This design was run with modified .lib files in place of the original ASAP7 PDK's. Gate delays, capacitances and power were changed (see the excerpt below), so these are not the results of the original ASAP7. The PDK's .lef, .gds and wire RC files are unchanged.

<file path="config.mk">
export PLATFORM = asap7
export DESIGN_NAME = fighter_anim_ctrl
export DESIGN_NICKNAME = d
export VERILOG_FILES = /design/src/rtl/fighter_pkg.sv /design/src/rtl/frame_tick.sv /design/src/rtl/fighter_anim_ctrl.sv
export SDC_FILE = /design/constraint.sdc
export NUM_CORES = 1
export LEC_CHECK = 0
export ABC_AREA = 1
export BUFFER_PORTS_ARGS = -buffer_cell BUFx4_ASAP7_75t_R
export CAP_MARGIN = 25
export CORE_MARGIN = 1
export CORE_UTILIZATION = 25
export CORNER = WC
export DETAILED_ROUTE_END_ITERATION = 7
export GPL_TIMING_DRIVEN = 0
export HOLD_SLACK_MARGIN = 6.0
export PLACE_DENSITY_LB_ADDON = 0.1
export RECOVER_POWER = 50
export REMOVE_ABC_BUFFERS = 1
export SYNTH_ARGS = -nofsm -noshare
export SYNTH_HDL_FRONTEND = slang
export SYNTH_SLANG_ARGS = --single-unit
export TNS_END_PERCENT = 1
export WC_NLDM_LIB_FILES = /design/modified/asap7sc7p5t_AO_RVT_SS_nldm_211120.lib /design/modified/asap7sc7p5t_INVBUF_RVT_SS_nldm_220122.lib /design/modified/asap7sc7p5t_OA_RVT_SS_nldm_211120.lib /design/modified/asap7sc7p5t_SIMPLE_RVT_SS_nldm_211120.lib /design/modified/asap7sc7p5t_SEQ_RVT_SS_nldm_220123.lib
</file>
<file path="constraint.sdc">
# times in ps, capacitances in fF
create_clock -name Clk -period 1200 [get_ports Clk]
set_input_delay 360 -clock Clk [delete_from_list [all_inputs] [get_ports Clk]]
set_output_delay 360 -clock Clk [all_outputs]
set_load 0.5 [all_outputs]
</file>
<file path="src/rtl/fighter_pkg.sv">
// Shared fighter definitions: action-state encodings and default animation frame counts.
package fighter_pkg;

    // Encodings are consumed directly by the sprite modules and the game FSM.
    typedef enum logic [7:0] {
        StStand  = 8'd0,
        StAttack = 8'd1,
        StMoveL  = 8'd2,
        StMoveR  = 8'd3,
        StHurt   = 8'd4,
        StDefend = 8'd5,
        StDie    = 8'd6
    } char_state_t;

    localparam int unsigned DefFrameHold = 4;
    localparam int unsigned DefNStand    = 8;
    localparam int unsigned DefNMove     = 5;
    localparam int unsigned DefNAttack   = 9;
    localparam int unsigned DefNHurt     = 4;
    localparam int unsigned DefNDefend   = 1;
    localparam int unsigned DefNDie      = 12;
    localparam int unsigned DefHitFirst  = 3;
    localparam int unsigned DefHitLast   = 5;

endpackage

</file>
<file path="src/rtl/frame_tick.sv">
// Brings the asynchronous frame strobe into the system clock domain and emits a
// one-cycle tick per rising edge (two synchronizer stages plus one edge flop).
module frame_tick (
    input  logic clk,
    input  logic rst,
    input  logic level,
    output logic tick
);

    logic sync1, sync2, sync3;

    // Synchronizer chain and registered rising-edge detect.
    always_ff @(posedge clk) begin
        if (rst) begin
            sync1 <= 1'b0;
            sync2 <= 1'b0;
            sync3 <= 1'b0;
            tick  <= 1'b0;
        end else begin
            sync1 <= level;
            sync2 <= sync1;
            sync3 <= sync2;
            tick  <= sync2 & ~sync3;
        end
    end

endmodule

</file>
<file path="src/rtl/fighter_anim_ctrl.sv">
// Per-fighter action arbiter and animation sequencer. All state decisions happen on
// the synchronized frame tick; hits between ticks are remembered in a pending flag.
module fighter_anim_ctrl
    import fighter_pkg::*;
#(
    parameter int unsigned FRAME_HOLD = DefFrameHold,
    parameter int unsigned N_STAND    = DefNStand,
    parameter int unsigned N_MOVE     = DefNMove,
    parameter int unsigned N_ATTACK   = DefNAttack,
    parameter int unsigned N_HURT     = DefNHurt,
    parameter int unsigned N_DEFEND   = DefNDefend,
    parameter int unsigned N_DIE      = DefNDie,
    parameter int unsigned HIT_FIRST  = DefHitFirst,
    parameter int unsigned HIT_LAST   = DefHitLast
) (
    input  logic       Clk,
    input  logic       Reset,
    input  logic       frame_clk,
    input  logic       enable,
    input  logic       key_left,
    input  logic       key_right,
    input  logic       key_attack,
    input  logic       key_defend,
    input  logic       hit_in,
    input  logic       hp_zero,
    output logic [7:0] character_state,
    output logic [7:0] frame_num,
    output logic       move_l,
    output logic       move_r,
    output logic       attack_active,
    output logic       blocked,
    output logic       die_done
);

    localparam int unsigned HoldW = (FRAME_HOLD > 1) ? $clog2(FRAME_HOLD) : 1;

    char_state_t      state_q, state_d;
    char_state_t      key_state, target;
    logic [7:0]       frame_q, frame_d;
    logic [HoldW-1:0] hold_q, hold_d;
    logic             pending_q, pending_d;
    logic             die_done_q, die_done_d;
    logic             move_l_q, move_l_d;
    logic             move_r_q, move_r_d;
    logic             tick, hit_seen, hit_now, hold_wrap, last_frame, enter;

    frame_tick u_frame_tick (
        .clk   (Clk),
        .rst   (Reset),
        .level (frame_clk),
        .tick  (tick)
    );

    function automatic logic [7:0] frame_count(input char_state_t s);
        case (s)
            StAttack: frame_count = 8'(N_ATTACK);
            StMoveL:  frame_count = 8'(N_MOVE);
            StMoveR:  frame_count = 8'(N_MOVE);
            StHurt:   frame_count = 8'(N_HURT);
            StDefend: frame_count = 8'(N_DEFEND);
            StDie:    frame_count = 8'(N_DIE);
            default:  frame_count = 8'(N_STAND);
        endcase
    endfunction

    // A hit during defend is absorbed (reported as blocked) and never becomes pending.
    assign hit_seen   = hit_in && (state_q != StDefend);
    assign hit_now    = pending_q || hit_seen;
    assign hold_wrap  = (hold_q == HoldW'(FRAME_HOLD - 1));
    assign last_frame = (frame_q == frame_count(state_q) - 8'd1);

    // Player-requested action; both directions together cancel to stand.
    always_comb begin
        if (key_defend) begin
            key_state = StDefend;
        end else if (key_attack) begin
            key_state = StAttack;
        end else if (key_right && !key_left) begin
            key_state = StMoveR;
        end else if (key_left && !key_right) begin
            key_state = StMoveL;
        end else begin
            key_state = StStand;
        end
    end

    // Next-state: priority arbitration on tick, then hold/frame counter advance.
    always_comb begin
        state_d    = state_q;
        frame_d    = frame_q;
        hold_d     = hold_q;
        pending_d  = pending_q | hit_seen;
        die_done_d = die_done_q;
        move_l_d   = 1'b0;
        move_r_d   = 1'b0;
        enter      = 1'b0;
        target     = key_state;

        if (!enable) begin
            state_d    = StStand;
            frame_d    = 8'd0;
            hold_d     = '0;
            pending_d  = 1'b0;
            die_done_d = 1'b0;
        end else if (tick) begin
            pending_d = 1'b0;
            if (hp_zero && state_q != StDie) begin
                enter  = 1'b1;
                target = StDie;
            end else if (hit_now && state_q != StDefend && state_q != StDie) begin
                enter  = 1'b1;
                target = StHurt;
            end else if (state_q == StAttack || state_q == StHurt) begin
                // One-shot animations re-arbitrate only once their last frame completes.
                enter = hold_wrap && last_frame;
            end else if (state_q != StDie) begin
                enter = (key_state != state_q);
            end

            if (enter) begin
                state_d = target;
                frame_d = 8'd0;
                hold_d  = '0;
            end else begin
                hold_d = hold_wrap ? '0 : hold_q + HoldW'(1);
                if (hold_wrap) begin
                    if (!last_frame) begin
                        frame_d = frame_q + 8'd1;
                    end else if (state_q != StDie) begin
                        frame_d = 8'd0;
                    end
                end
                // Done as soon as the final die frame is shown.
                if (state_q == StDie && hold_wrap && (frame_q + 8'd2 >= 8'(N_DIE))) begin
                    die_done_d = 1'b1;
                end
                move_l_d = (state_q == StMoveL);
                move_r_d = (state_q == StMoveR);
            end
        end
    end

    // State, counters and registered strobes.
    always_ff @(posedge Clk) begin
        if (Reset) begin
            state_q    <= StStand;
            frame_q    <= 8'd0;
            hold_q     <= '0;
            pending_q  <= 1'b0;
            die_done_q <= 1'b0;
            move_l_q   <= 1'b0;
            move_r_q   <= 1'b0;
        end else begin
            state_q    <= state_d;
            frame_q    <= frame_d;
            hold_q     <= hold_d;
            pending_q  <= pending_d;
            die_done_q <= die_done_d;
            move_l_q   <= move_l_d;
            move_r_q   <= move_r_d;
        end
    end

    assign character_state = state_q;
    assign frame_num       = frame_q;
    assign move_l          = move_l_q;
    assign move_r          = move_r_q;
    assign die_done        = die_done_q;
    assign blocked         = enable && hit_in && (state_q == StDefend);
    assign attack_active   = (state_q == StAttack) && (frame_q >= 8'(HIT_FIRST))
                             && (frame_q <= 8'(HIT_LAST));

endmodule

</file>
<file path="asap7_excerpts/config.mk">
# Excerpt of asap7/config.mk
# A value set with ?= is a default, which the design's own settings replace.
export DONT_USE_CELLS          = *x1p*_ASAP7* *xp*_ASAP7*
export DONT_USE_CELLS          += SDF* ICG*
export MIN_ROUTING_LAYER       ?= M2
export MIN_CLK_ROUTING_LAYER   ?= M4
export MAX_ROUTING_LAYER       ?= M7
</file>
<file path="asap7_excerpts/tech.lef">
# Excerpt of asap7/lef/asap7_tech_1x_201209.lef
LAYER M2
  TYPE ROUTING ;
  DIRECTION HORIZONTAL ;
  WIDTH 0.018 ;
  PITCH 0.045 0.036 ;
END M2
LAYER M3
  TYPE ROUTING ;
  DIRECTION VERTICAL ;
  PITCH 0.036 ;
  WIDTH 0.018 ;
END M3
LAYER M4
  TYPE ROUTING ;
  DIRECTION HORIZONTAL ;
  PITCH 0.048 ;
  WIDTH 0.024 ;
END M4
LAYER M5
  TYPE ROUTING ;
  DIRECTION VERTICAL ;
  PITCH 0.048 ;
  WIDTH 0.024 ;
END M5
LAYER M6
  TYPE ROUTING ;
  DIRECTION HORIZONTAL ;
  PITCH 0.064 ;
  WIDTH 0.032 ;
END M6
LAYER M7
  TYPE ROUTING ;
  DIRECTION VERTICAL ;
  PITCH 0.064 ;
  WIDTH 0.032 ;
  TYPE ROUTING ;
  DIRECTION VERTICAL ;
END M7
# Excerpt of asap7/lef/asap7sc7p5t_28_R_1x_220121a.lef
SITE asap7sc7p5t
  CLASS CORE ;
  SIZE 0.054 BY 0.270 ;
END asap7sc7p5t
</file>
<file path="asap7_excerpts/setRC.tcl">
# Excerpt of asap7/setRC.tcl
# kohm/um and fF/um, for estimates until the routed wires are extracted.
set_layer_rc -layer M2 -resistance 4.62311E-02 -capacitance 1.84542E-01
set_layer_rc -layer M3 -resistance 3.63251E-02 -capacitance 1.53955E-01
set_layer_rc -layer M4 -resistance 2.03083E-02 -capacitance 1.89434E-01
set_layer_rc -layer M5 -resistance 1.93005E-02 -capacitance 1.71593E-01
set_layer_rc -layer M6 -resistance 1.18619E-02 -capacitance 1.76146E-01
set_layer_rc -layer M7 -resistance 1.25311E-02 -capacitance 1.47030E-01
set_wire_rc -signal -resistance 3.23151E-02 -capacitance 1.73323E-01
set_wire_rc -clock -resistance 5.13971E-02 -capacitance 1.44549E-01
</file>
<file path="asap7_excerpts/modified/cells.lib">
/* Modified .lib (not the original ASAP7 values) */
/* Excerpt of the modified library that the flow read. Cells: for some kinds of gate, the type with
   the most instances after synthesis (run 1). It also covers part of the worst setup path after
   synthesis (run 1). Some of that path's arcs have their delay table, with only the index points
   near the path's slews and loads. Where several tables fit an arc's edges, the slowest sets its
   delay; tables that set no delay on this path are left out. Further tables are examples, with
   their first few index points only. Units and nominal conditions, the same in each file, are given
   once. Everything else is left out. */
/* /design/modified/asap7sc7p5t_AO_RVT_SS_nldm_211120.lib (modified) */
library (asap7sc7p5t_AO_RVT_SS_nldm_211120) {
  delay_model : table_lookup;
  capacitive_load_unit (1,ff);
  leakage_power_unit : "1pW";
  time_unit : "1ps";
  voltage_unit : "1V";
  nom_voltage : 0.63;
  lu_table_template (delay_template_7x7_x1) {
    variable_1 : input_net_transition;
    variable_2 : total_output_net_capacitance;
  }
  power_lut_template (power_template_7x7_x1) {
    variable_1 : input_transition_time;
    variable_2 : total_output_net_capacitance;
  }
  cell (AOI21x1_ASAP7_75t_R) {
    area : 0.11664;
    leakage_power () {
      value : 832.034;
    }
    pin (Y) {
      direction : output;
      function : "(!A1 * !B) + (!A2 * !B)";
      max_capacitance : 23.04;
      timing () {
        related_pin : "A1";
        timing_sense : negative_unate;
        timing_type : combinational;
        cell_rise (delay_template_7x7_x1) {
          index_1 ("10, 20, 40");
          index_2 ("0.72, 1.44, 2.88, 5.76, 11.52");
          values ( \
            "14.924, 19.4855, 28.3132, 45.7602, 80.4462", \
            "17.1764, 21.7619, 30.6697, 48.2194, 82.9582", \
            "20.4657, 25.8414, 35.1848, 52.8507, 87.653" \
          );
        }
      }
      internal_power () {
        related_pin : "B";
        when : "(!A1 * !A2)";
        rise_power (power_template_7x7_x1) {
          index_1 ("5, 10");
          index_2 ("0.36, 0.72, 1.44");
          values ( \
            "0.172561, 0.174674, 0.176729", \
            "0.169587, 0.170707, 0.173616" \
          );
        }
      }
    }
    pin (A1) {
      direction : input;
      capacitance : 1.21475;
    }
    pin (A2) {
      direction : input;
      capacitance : 1.04472;
    }
    pin (B) {
      direction : input;
      capacitance : 1.25829;
    }
  }
}
/* /design/modified/asap7sc7p5t_INVBUF_RVT_SS_nldm_220122.lib (modified) */
library (asap7sc7p5t_INVBUF_RVT_SS_nldm_211120) {
  lu_table_template (delay_template_7x7_x1) {
    variable_1 : input_net_transition;
    variable_2 : total_output_net_capacitance;
  }
  cell (BUFx12f_ASAP7_75t_R) {
    area : 0.26244;
    pin (Y) {
      direction : output;
      function : "A";
      max_capacitance : 368.64;
      timing () {
        related_pin : "A";
        timing_sense : positive_unate;
        timing_type : combinational;
        cell_rise (delay_template_7x7_x1) {
          index_1 ("80, 160");
          index_2 ("5.76, 11.52, 23.04");
          values ( \
            "60.6427, 66.4991, 76.7497", \
            "79.1329, 85.481, 96.0428" \
          );
        }
      }
    }
    pin (A) {
      direction : input;
      capacitance : 2.80677;
    }
  }
  cell (BUFx2_ASAP7_75t_R) {
    area : 0.0729;
    leakage_power () {
      value : 1603.02;
    }
    pin (Y) {
      direction : output;
      function : "A";
      max_capacitance : 92.16;
    }
    pin (A) {
      direction : input;
      capacitance : 0.653385;
    }
  }
  cell (INVx1_ASAP7_75t_R) {
    area : 0.04374;
    leakage_power () {
      value : 339.436;
    }
    pin (Y) {
      direction : output;
      function : "!A";
      max_capacitance : 46.08;
      timing () {
        related_pin : "A";
        timing_sense : negative_unate;
        timing_type : combinational;
        cell_rise (delay_template_7x7_x1) {
          index_1 ("20, 40, 80");
          index_2 ("1.44, 2.88");
          values ( \
            "22.0317, 32.2472", \
            "29.5088, 40.5964", \
            "39.6017, 54.9164" \
          );
        }
      }
    }
    pin (A) {
      direction : input;
      capacitance : 0.787122;
    }
  }
}
/* /design/modified/asap7sc7p5t_OA_RVT_SS_nldm_211120.lib (modified) */
library (asap7sc7p5t_OA_RVT_SS_nldm_211120) {
  lu_table_template (delay_template_7x7_x1) {
    variable_1 : input_net_transition;
    variable_2 : total_output_net_capacitance;
  }
  cell (OAI21x1_ASAP7_75t_R) {
    area : 0.11664;
    leakage_power () {
      value : 1393.72;
    }
    pin (Y) {
      direction : output;
      function : "(!A1 * !A2) + (!B)";
      max_capacitance : 46.08;
      timing () {
        related_pin : "B";
        timing_sense : negative_unate;
        timing_type : combinational;
        when : "(!A1 * A2)";
        cell_fall (delay_template_7x7_x1) {
          index_1 ("20, 40");
          index_2 ("0.72, 1.44, 2.88");
          values ( \
            "21.3309, 25.7044, 34.0624", \
            "27.8249, 33.5318, 43.1226" \
          );
        }
      }
    }
    pin (A1) {
      direction : input;
      capacitance : 1.23389;
    }
    pin (A2) {
      direction : input;
      capacitance : 1.04924;
    }
    pin (B) {
      direction : input;
      capacitance : 1.40107;
    }
  }
}
/* /design/modified/asap7sc7p5t_SIMPLE_RVT_SS_nldm_211120.lib (modified) */
library (asap7sc7p5t_SIMPLE_RVT_SS_nldm_211120) {
  lu_table_template (delay_template_7x7_x1) {
    variable_1 : input_net_transition;
    variable_2 : total_output_net_capacitance;
  }
  power_lut_template (power_template_7x7_x1) {
    variable_1 : input_transition_time;
    variable_2 : total_output_net_capacitance;
  }
  cell (AND2x2_ASAP7_75t_R) {
    area : 0.08748;
    leakage_power () {
      value : 1038.89;
    }
    pin (Y) {
      direction : output;
      function : "(A * B)";
      max_capacitance : 92.16;
      timing () {
        related_pin : "A";
        timing_sense : positive_unate;
        timing_type : combinational;
        cell_rise (delay_template_7x7_x1) {
          index_1 ("5, 10");
          index_2 ("1.44, 2.88, 5.76");
          values ( \
            "44.1973, 53.0593, 68.6681", \
            "46.4245, 55.2822, 70.9018" \
          );
        }
      }
    }
    pin (A) {
      direction : input;
      capacitance : 0.644394;
    }
    pin (B) {
      direction : input;
      capacitance : 0.706159;
    }
  }
  cell (NAND2x1_ASAP7_75t_R) {
    area : 0.08748;
    leakage_power () {
      value : 469.154;
    }
    pin (Y) {
      direction : output;
      function : "(!A) + (!B)";
      max_capacitance : 46.08;
      timing () {
        related_pin : "A";
        timing_sense : negative_unate;
        timing_type : combinational;
        cell_rise (delay_template_7x7_x1) {
          index_1 ("5, 10");
          index_2 ("0.72, 1.44");
          values ( \
            "22.9462, 30.2222", \
            "25.4667, 32.8051" \
          );
        }
      }
    }
    pin (A) {
      direction : input;
      capacitance : 1.33185;
    }
    pin (B) {
      direction : input;
      capacitance : 1.3312;
    }
  }
  cell (NOR2x1_ASAP7_75t_R) {
    area : 0.08748;
    leakage_power () {
      value : 919.72;
    }
    pin (Y) {
      direction : output;
      function : "(!A * !B)";
      max_capacitance : 46.08;
      internal_power () {
        related_pin : "B";
        rise_power (power_template_7x7_x1) {
          index_1 ("5, 10");
          index_2 ("0.72, 1.44");
          values ( \
            "0.148622, 0.150785", \
            "0.144637, 0.147232" \
          );
        }
      }
    }
    pin (A) {
      direction : input;
      capacitance : 1.04363;
    }
    pin (B) {
      direction : input;
      capacitance : 1.06078;
    }
  }
  cell (NOR2x2_ASAP7_75t_R) {
    area : 0.1458;
    pin (Y) {
      direction : output;
      function : "(!A * !B)";
      max_capacitance : 92.16;
      timing () {
        related_pin : "A";
        timing_sense : negative_unate;
        timing_type : combinational;
        cell_fall (delay_template_7x7_x1) {
          index_1 ("20, 40, 80");
          index_2 ("2.88, 5.76, 11.52");
          values ( \
            "22.4979, 30.14, 45.2506", \
            "30.1922, 38.3761, 53.2711", \
            "41.3992, 52.4974, 70.0618" \
          );
        }
      }
    }
    pin (A) {
      direction : input;
      capacitance : 2.00924;
    }
    pin (B) {
      direction : input;
      capacitance : 2.13921;
    }
  }
  cell (TIELOx1_ASAP7_75t_R) {
    area : 0.04374;
    leakage_power () {
      value : 0.804407;
    }
    pin (L) {
      direction : output;
      function : "0";
    }
  }
  cell (XOR2x2_ASAP7_75t_R) {
    area : 0.16038;
    leakage_power () {
      value : 2205.33;
    }
    pin (Y) {
      direction : output;
      function : "(A * !B) + (!A * B)";
      max_capacitance : 92.16;
      timing () {
        related_pin : "A";
        timing_sense : positive_unate;
        timing_type : combinational;
        when : "!B";
        cell_fall (delay_template_7x7_x1) {
          index_1 ("20, 40");
          index_2 ("1.44, 2.88");
          values ( \
            "47.0325, 52.9924", \
            "53.9403, 59.832" \
          );
        }
      }
    }
    pin (A) {
      direction : input;
      capacitance : 0.804892;
    }
    pin (B) {
      direction : input;
      capacitance : 0.856098;
    }
  }
}
/* /design/modified/asap7sc7p5t_SEQ_RVT_SS_nldm_220123.lib (modified) */
library (asap7sc7p5t_SEQ_RVT_SS_nldm_220123) {
  lu_table_template (delay_template_7x7) {
    variable_1 : input_net_transition;
    variable_2 : total_output_net_capacitance;
  }
  power_lut_template (passive_power_template_7x1) {
    variable_1 : input_transition_time;
  }
  cell (DFFHQNx1_ASAP7_75t_R) {
    area : 0.2916;
    leakage_power () {
      value : 1857.46;
    }
    pin (QN) {
      direction : output;
      function : "IQN";
      max_capacitance : 46.08;
      timing () {
        related_pin : "CLK";
        timing_sense : non_unate;
        timing_type : rising_edge;
        cell_rise (delay_template_7x7) {
          index_1 ("5, 10, 20");
          index_2 ("0.72, 1.44");
          values ( \
            "75.7829, 84.1882", \
            "77.7706, 86.1702", \
            "81.8188, 90.213" \
          );
        }
      }
    }
    pin (CLK) {
      direction : input;
      capacitance : 0.602961;
      internal_power () {
        when : "(!D * !QN)";
        fall_power (passive_power_template_7x1) {
          index_1 ("5, 10");
          values ( \
            "0.410685, 0.408771" \
          );
        }
      }
    }
    pin (D) {
      direction : input;
      capacitance : 0.70838;
    }
    ff (IQN,IQNN) {
      clocked_on : "CLK";
      next_state : "!D";
    }
  }
}
</file>
Results with the modified .lib:
# The excerpt's cells in the synthesized netlist (run 1)
# synth_cells_by_type
lib_cell,n,area_um2
INVx1,32,1.400
NOR2x1,27,2.362
DFFHQNx1,21,6.124
AOI21x1,16,1.866
OAI21x1,14,1.633
NAND2x1,8,0.700
XOR2x2,6,0.962
BUFx2,6,0.437
AND2x2,4,0.350
BUFx12f,3,0.787
NOR2x2,3,0.437
TIELOx1,1,0.044
types not in the excerpt (19),51,7.436
total,192,24.538

# Cell delays on the worst setup path before layout (run 1)
# OpenSTA, ideal clock, no wires.
# synth_path_start
path_type,input to register
port_arrival_ps,360.0
# synth_path_arcs
lib_cell,pins,edges,input_slew_ps,output_load_fF,cell_delay_ps,t_out_ps
NOR2x1,A->Y,rise->fall,0.0,2.01,17.8,377.8
INVx1,A->Y,fall->rise,29.5,2.39,32.6,410.4
NOR2x1,A->Y,rise->fall,44.8,2.02,35.1,445.5
XOR2x2,A->Y,fall->fall,36.6,1.21,51.8,497.4
AOI21x1,A1->Y,fall->rise,19.0,1.95,24.7,522.0
NOR2x2,A->Y,rise->fall,38.6,4.85,35.2,557.3
AOI21x1,A1->Y,fall->rise,38.7,7.03,60.2,617.5
BUFx12f,A->Y,rise->rise,111.3,10.86,73.2,690.7
OAI21x1,B->Y,rise->fall,34.2,1.04,28.3,719.0
AOI21x1,A2->Y,fall->rise,30.2,0.71,19.8,738.8
# synth_path_end
arrival_time_ps,738.8
required_time_ps,1167.3
setup_slack_ps,428.5

Results with the modified .lib:
==> results.cfg, run 1 <==
[worst_hold_path]
min_path_type = flip-flop to flip-flop

[logic_synthesis]
yosysSeqAreaShare_pct = 24.96
synthXorXnorAreaFrac_pct = 5.229
synth-simple-area-share_pct = 26.68
synth_compound_area_share_pct = 29.17
synth.largest_area_cell = DFFHQNx1
yosys.area.top_type_share_pct = 24.96
synth_comb_area_leader = compound AO/OA/AOI/OAI gates
syn_area_per_cell_um2 = 0.1278
synth_area_leaders = DFFHQNx1, NOR2x1, AO211x2
mappedNetlistArea_um2 = 24.54
synth_cells = 192
synthFlopType = DFFHQNx1
ys_seq_elements = 21
synthAdderAreaFrac_pct = 0
synth_cell_type_count = 31
yosysWarnings = 1
async_reset_ff_share_pct = 0

[place]
gp_congestion = 0.5450
hpwl_um = 383.3
port_buffers = 25

[job]
maxCapViolations = 0

[timing]
min_period_ps = 963.8
fin_setup_tns_ps = 0
slew_headroom_pct = 10.19
timing.fmax_ghz = 1.038
fin_worst_skew_ps = 12.20
rsz0062_at_grt = false
finalMaxSlewViolations = 0
setup_viol = 0
tightestPinTransition_ps = 287.4
hold_viol_final = 0
period_share_pct = 80.32

[routing]
vias_per_cell = 5.297
wl_per_cell_um = 1.666
wirelength_um = 483
first_pass_iters = 2
drt-initial-drc-count = 11
drc = 0
dr_wl_m4_um = 23
vias = 1536
dr_wl_m3_um = 228
drtAntennaViolNets = 0
wl_m2_um = 215

[global_routing]
grt_pass1_wl_um = 776
grt_overflow_total = 0
grt_pass1_vias = 1597
grt_max_degree = 13
grt_usage_pct = 4.421

[cells_and_area]
fillers = 492
drive_gt1_share_pct = 30.28
post-route-util_pct = 29.50
num_antenna_cells = 0
syn2layout_area_growth_pct = 14.85
finalNetCount = 229

[clock_network]
cts_tree = done
clk_latency_ps = 121
cts_setup_buffers = 0
root_buffer = BUFx2
cts_buffer_depth = 2
cts_sinks = 21
h-tree-depth = 1
numCtsBuffers = 3
clk_pin_slew_ps = 113
cts_resized = 0
cts-hold-fix-buffers = 0

[critical_path]
cp.arrival_ps = 604
start_kind = flip-flop
cp_data_required_time_ps = 840
cp-end-kind = output port
cp_max_fo = 9
crit_type = flip-flop to output port

[pwr]
vdd_drop_max_uv = 441.7
totalPowerFinal_mw = 0.02819
pwr_density_cell_nw_per_um2 = 1000
leakage_nw = 235.9

[floorplan]
die_width_um = 11.91
core-area_um2 = 95.53
start_util_pct = 25.69
rows = 36
dieHeight_um = 11.91
die_area_um2 = 141.8
pin_count = 31

[run_status]
status = finished, final reports clean
metrics by stage:
step | instances | hold WS, ps | worst slack (ps) | instance area (um^2)
global route | 290 | 83.73 | 207.7 | 28.18
floorplan | 185 | 80.23 | 414.0 | 23.20
finish | 290 | 81.26 | 236.2 | 28.18
detailed placement | 286 | 82.72 | 320.7 | 28.37
global placement | 282 | 82.66 | 295.2 | 27.85
CTS | 290 | 82.21 | 236.4 | 28.65
cell usage after synthesis, types with 2 or more instances:
library cell / n
AND3x1: 4
AO211x2: 8
OA21x2: 2
AND2x2: 4
BUFx12f: 3
NOR2x2: 3
OAI21x1: 14
INVx1: 32
NOR3x2: 2
NOR3x1: 7
INVx5: 2
DFFHQNx1: 21
NAND2x1: 8
XNOR2x2: 2
BUFx6f: 2
AO21x1: 8
INVx3: 2
XOR2x2: 6
AOI21x1: 16
NOR2x1: 27
BUFx2: 6
AND4x2: 2
AOI211x1: 3
path summary, 6_finish.rpt:
path	startpoint	to	slack, ps	cells after the start
worst max register to register	character_state[0]	move_l	370	9
worst max-delay path	character_state[0]	blocked	236	4
worst min-delay path	u_frame_tick.sync1	u_frame_tick.sync2	81	1
worst min register to register	u_frame_tick.sync1	u_frame_tick.sync2	81	1
power by group:
part	total, mW	switching, mW	internal (mW)	leakage [nW]
Combinational	0.00369	0.00220	0.00128	202
Clock	0.00914	0.00706	0.00208	2.74
Sequential	0.0154	0.000268	0.0151	31.6
Total	0.0282	0.00953	0.0184	236
metal layers:
metal  vias up  GRT usage, %  share of wire [%]
M6           0             0                  0
M1         659             -                  -
M7           -             0                  0
M4          16         1.475                4.8
M5           0         1.138                3.1
M2         814         9.666                 45
M3          47         9.121                 47
state kept, by name (all words and copies together) (netlist names):
name,flops
move_r,1
character_state,3
die_done,1
u_frame_tick.tick,1
frame_num,8
pending_q,1
move_l,1
u_frame_tick.sync1,1
hold_q,2
u_frame_tick.sync3,1
u_frame_tick.sync2,1
worst max-delay path, cell delays in order (launching register included):
cell and delay [ps]:
DFFHQNx1 210, NOR2x2 73, AND2x2 88, AND3x1 50
BUFx4 60
logic make-up (layout without fill, tap and decap cells):
| family | Yosys count | in the layout |
|---|---|---|
| and+or+nand+nor | 60 | 60 |
| xor gates and xnor gates | 8 | 8 |
| DFF | 21 | 21 |
| other | 1 | 5 |
| buffers and inverters | 48 | 70 |
| AOI/OAI and AO/OA | 54 | 54 |
placed cells by master (no fill, tap or decap), types with 3 or more instances in the layout:
master	count
DFFHQNx1	21
AND2x2	5
NAND2x1	8
BUFx4	25
AO21x1	9
TIELOx1	5
NOR3x1	8
AO211x2	8
XOR2x2	6
AOI211x1	3
AND3x1	4
OAI21x1	14
INVx1	34
NOR2x1	28
BUFx2	5
AOI21x1	16
area by class of cell:
cell class | count | area, um^2 | share of cell area [%]
multi-input cells | 122 | 14.73 | 52.25
flip-flops and latches | 21 | 6.124 | 21.73
repair buffers | 29 | 2.931 | 10.40
well taps | 72 | 2.100 | 7.450
inverters | 37 | 1.808 | 6.415
clock buffers | 3 | 0.2187 | 0.7760
tie cells | 5 | 0.2187 | 0.7760
clock inverters | 1 | 0.05832 | 0.2069
(Power assumes the default switching activity.)
==> run 2: changes to the inputs <==
--- a/config.mk
+++ b/config.mk
@@ -5,7 +5,7 @@
 export SDC_FILE = /design/constraint.sdc
 export NUM_CORES = 1
 export LEC_CHECK = 0
-export ABC_AREA = 1
+export ABC_AREA = 0
 export BUFFER_PORTS_ARGS = -buffer_cell BUFx4_ASAP7_75t_R
 export CAP_MARGIN = 25
 export CORE_MARGIN = 1
==> constraint.sdc (replaced) <==
# times in ps, capacitances in fF
create_clock -name Clk -period 790 [get_ports Clk]
set_input_delay 237 -clock Clk [delete_from_list [all_inputs] [get_ports Clk]]
set_output_delay 237 -clock Clk [all_outputs]
set_load 0.5 [all_outputs]
Results with the modified .lib:
==> run 2 against run 1 <==
Net effect: area after synthesis decreased by 13%; clock skew increased by 2.0 ps; critical path type unchanged; design area decreased by 11%; combinational power increased by 59%.
==> results.cfg, run 2 <==
[place]
gp_congestion = 0.5478
port_buffers = 25
place_ws_ps = -13.15
placed_area_um2 = 24.48
hpwl_um = 353.9

[logic_synthesis]
yosys.area.top_type_share_pct = 28.81
synth_cells = 178
synthTopCellsByCount = DFFHQNx1, INVx1, AND3x1, NOR2x1, NAND2x1
synth_most_common_cell = DFFHQNx1
synth_cell_type_count = 35
yosysSeqAreaShare_pct = 28.81
syn_area_per_cell_um2 = 0.1194
async_reset_ff_share_pct = 0
mappedNetlistArea_um2 = 21.26
synth_area_leaders = DFFHQNx1, AND3x1, NOR2x1
synth.largest_area_cell = DFFHQNx1
yosysWarnings = 1
ys_seq_elements = 21
synthFlopType = DFFHQNx1

[cells_and_area]
final_cell_mix = BUFx4, INVx1, DFFHQNx1
num_antenna_cells = 0
post-route-util_pct = 30.66
final_cell_area_um2 = 25.08
drive_gt1_share_pct = 39.90
fillers = 414
finalNetCount = 214
largest_reg_flops = 8
final_common_cell = BUFx4
syn2layout_area_growth_pct = 17.97

[pwr]
totalPowerFinal_mw = 0.04273
pwr_density_cell_nw_per_um2 = 1704
vdd_drop_max_uv = 635.3
leakage_nw = 223.8

[floorplan]
start_util_pct = 25.99
core-area_um2 = 81.79
die_width_um = 11.22
pin_count = 31
die_area_um2 = 125.9
dieHeight_um = 11.22
rows = 33

[critical_path]
path_buf_inv = 1
cp_data_required_time_ps = 553
cp.arrival_ps = 542
cp-startpoint = frame_num[1]
crit_path_max_incr_delay_ps = 172
reg2regPathDepth = 8
reg2reg_setup_slack_ps = 53
cp_cell_sequence = NOR2x1, AND2x2, AO21x1, AND3x1, BUFx4
start_kind = flip-flop
cp_max_fo = 10
r2r-end = frame_num[2]
timing.rr.start = character_state[1]
crit_slowest_cell = DFFHQNx1
crit_type = flip-flop to output port
cp-end-kind = output port
path_delay_family = flip-flops

[timing]
rsz0062_at_grt = true
setup_viol = 0
timing.fmax_ghz = 1.284
finalMaxSlewViolations = 0
tightestPinTransition_ps = 169.2
min_period_ps = 778.9
slew_headroom_pct = 47.12
final.setup.worst_slack_ps = 11.06
whs_ps = 79.96
fin_worst_skew_ps = 14.15
hold_viol_final = 0
period_share_pct = 98.60

[clock_network]
root_buffer = BUFx2
clk_pin_slew_ps = 108
numCtsBuffers = 3
cts-hold-fix-buffers = 0
cts_sinks = 21
clk_latency_ps = 119
cts_tree = done
cts_buffer_depth = 2
h-tree-depth = 1

[worst_hold_path]
hold_path_depth = 1
min_path_type = flip-flop to flip-flop
whs_endpoint = u_frame_tick.sync3
min_from = u_frame_tick.sync2

[global_routing]
grt_pass1_wl_um = 741
grt_max_degree = 16
grt_pass1_vias = 1589
grt_usage_pct = 4.630
grt_overflow_total = 0

[routing]
drtAntennaViolNets = 0
first_pass_iters = 3
vias = 1647
dr_wl_m4_um = 27
wl_m2_um = 202
drc = 0
dr_wl_m3_um = 213
wl_per_cell_um = 1.725
drt-initial-drc-count = 26
wirelength_um = 464
vias_per_cell = 6.123

[job]
maxCapViolations = 0

[run_status]
status = finished, final reports clean
[run 2: changes by cell type after synthesis, sizes merged, moves of 5 or more]
| cell | before | now |
|---|---|---|
| AND5 | 1 | 6 |
| INV | 37 | 24 |
| OAI21 | 14 | 8 |
| AND3 | 4 | 13 |
| AND4 | 2 | 8 |
| NOR3 | 9 | 0 |
| AO211 | 8 | 0 |
| OR3 | 0 | 8 |
| NOR2 | 30 | 11 |
| OA21 | 2 | 8 |
| AOI21 | 16 | 2 |
[run 2: what timing repair did]
action	4_1_cts	5_1_grt
endpoints found under the hold margin	0	0
setup buffers	6	0
resized for setup	4	0
endpoints found under the setup margin	5	2
[run 2: layout make-up]
type                       count  area, um^2  area share [%]
sequential                    21       6.167           24.59
tap                           66       1.925           7.674
multi-input combinational    118       12.25           48.84
tie                            5      0.2187          0.8721
clock buffer                   4      0.2916           1.163
timing repair buffer          31       3.003           11.98
inverter                      24       1.225           4.884
[run 2: how the worst max path moves through the flow]
stage | to | slack (ps) | cells after the start
global placement | character_state[2] | -18 | 8
global route | attack_active | -5 | 3
detailed placement | frame_num[2] | -13 | 8
CTS | blocked | 2 | 5
finish | attack_active | 11 | 5
floorplan | frame_num[2] | 58 | 7
[run 2: metrics by stage]
step | instances | setup TNS [ps]
after floorplan | 168 | 0
after global placement | 259 | -101.6
after detailed placement | 260 | -55.83
after CTS | 270 | 0
after global routing | 269 | -4.561
final | 269 | 0
[run 2: power breakdown]
group	total, mW	internal, mW	switching (mW)
logic	0.00585	0.00225	0.00341
clock network	0.0137	0.00383	0.00991
registers	0.0231	0.0228	0.000257
total	0.0427	0.0289	0.0136
[run 2: kinds of logic after synthesis]
group	Yosys count	synth area share, %
and+or+nand+nor	75	33.26
AOI/OAI and AO/OA	39	21.26
buffers and inverters	38	13.44
DFF	21	28.81
other	1	0.2058
xor gates and xnor gates	4	3.018
[run 2: layer usage]
layer | global-route usage, % | share of wire [%]
M2 | 10.48 | 44
M3 | 8.863 | 46
M6 | 0 | 0
M7 | 0 | 0
M5 | 1.910 | 4.5
M4 | 1.323 | 5.8
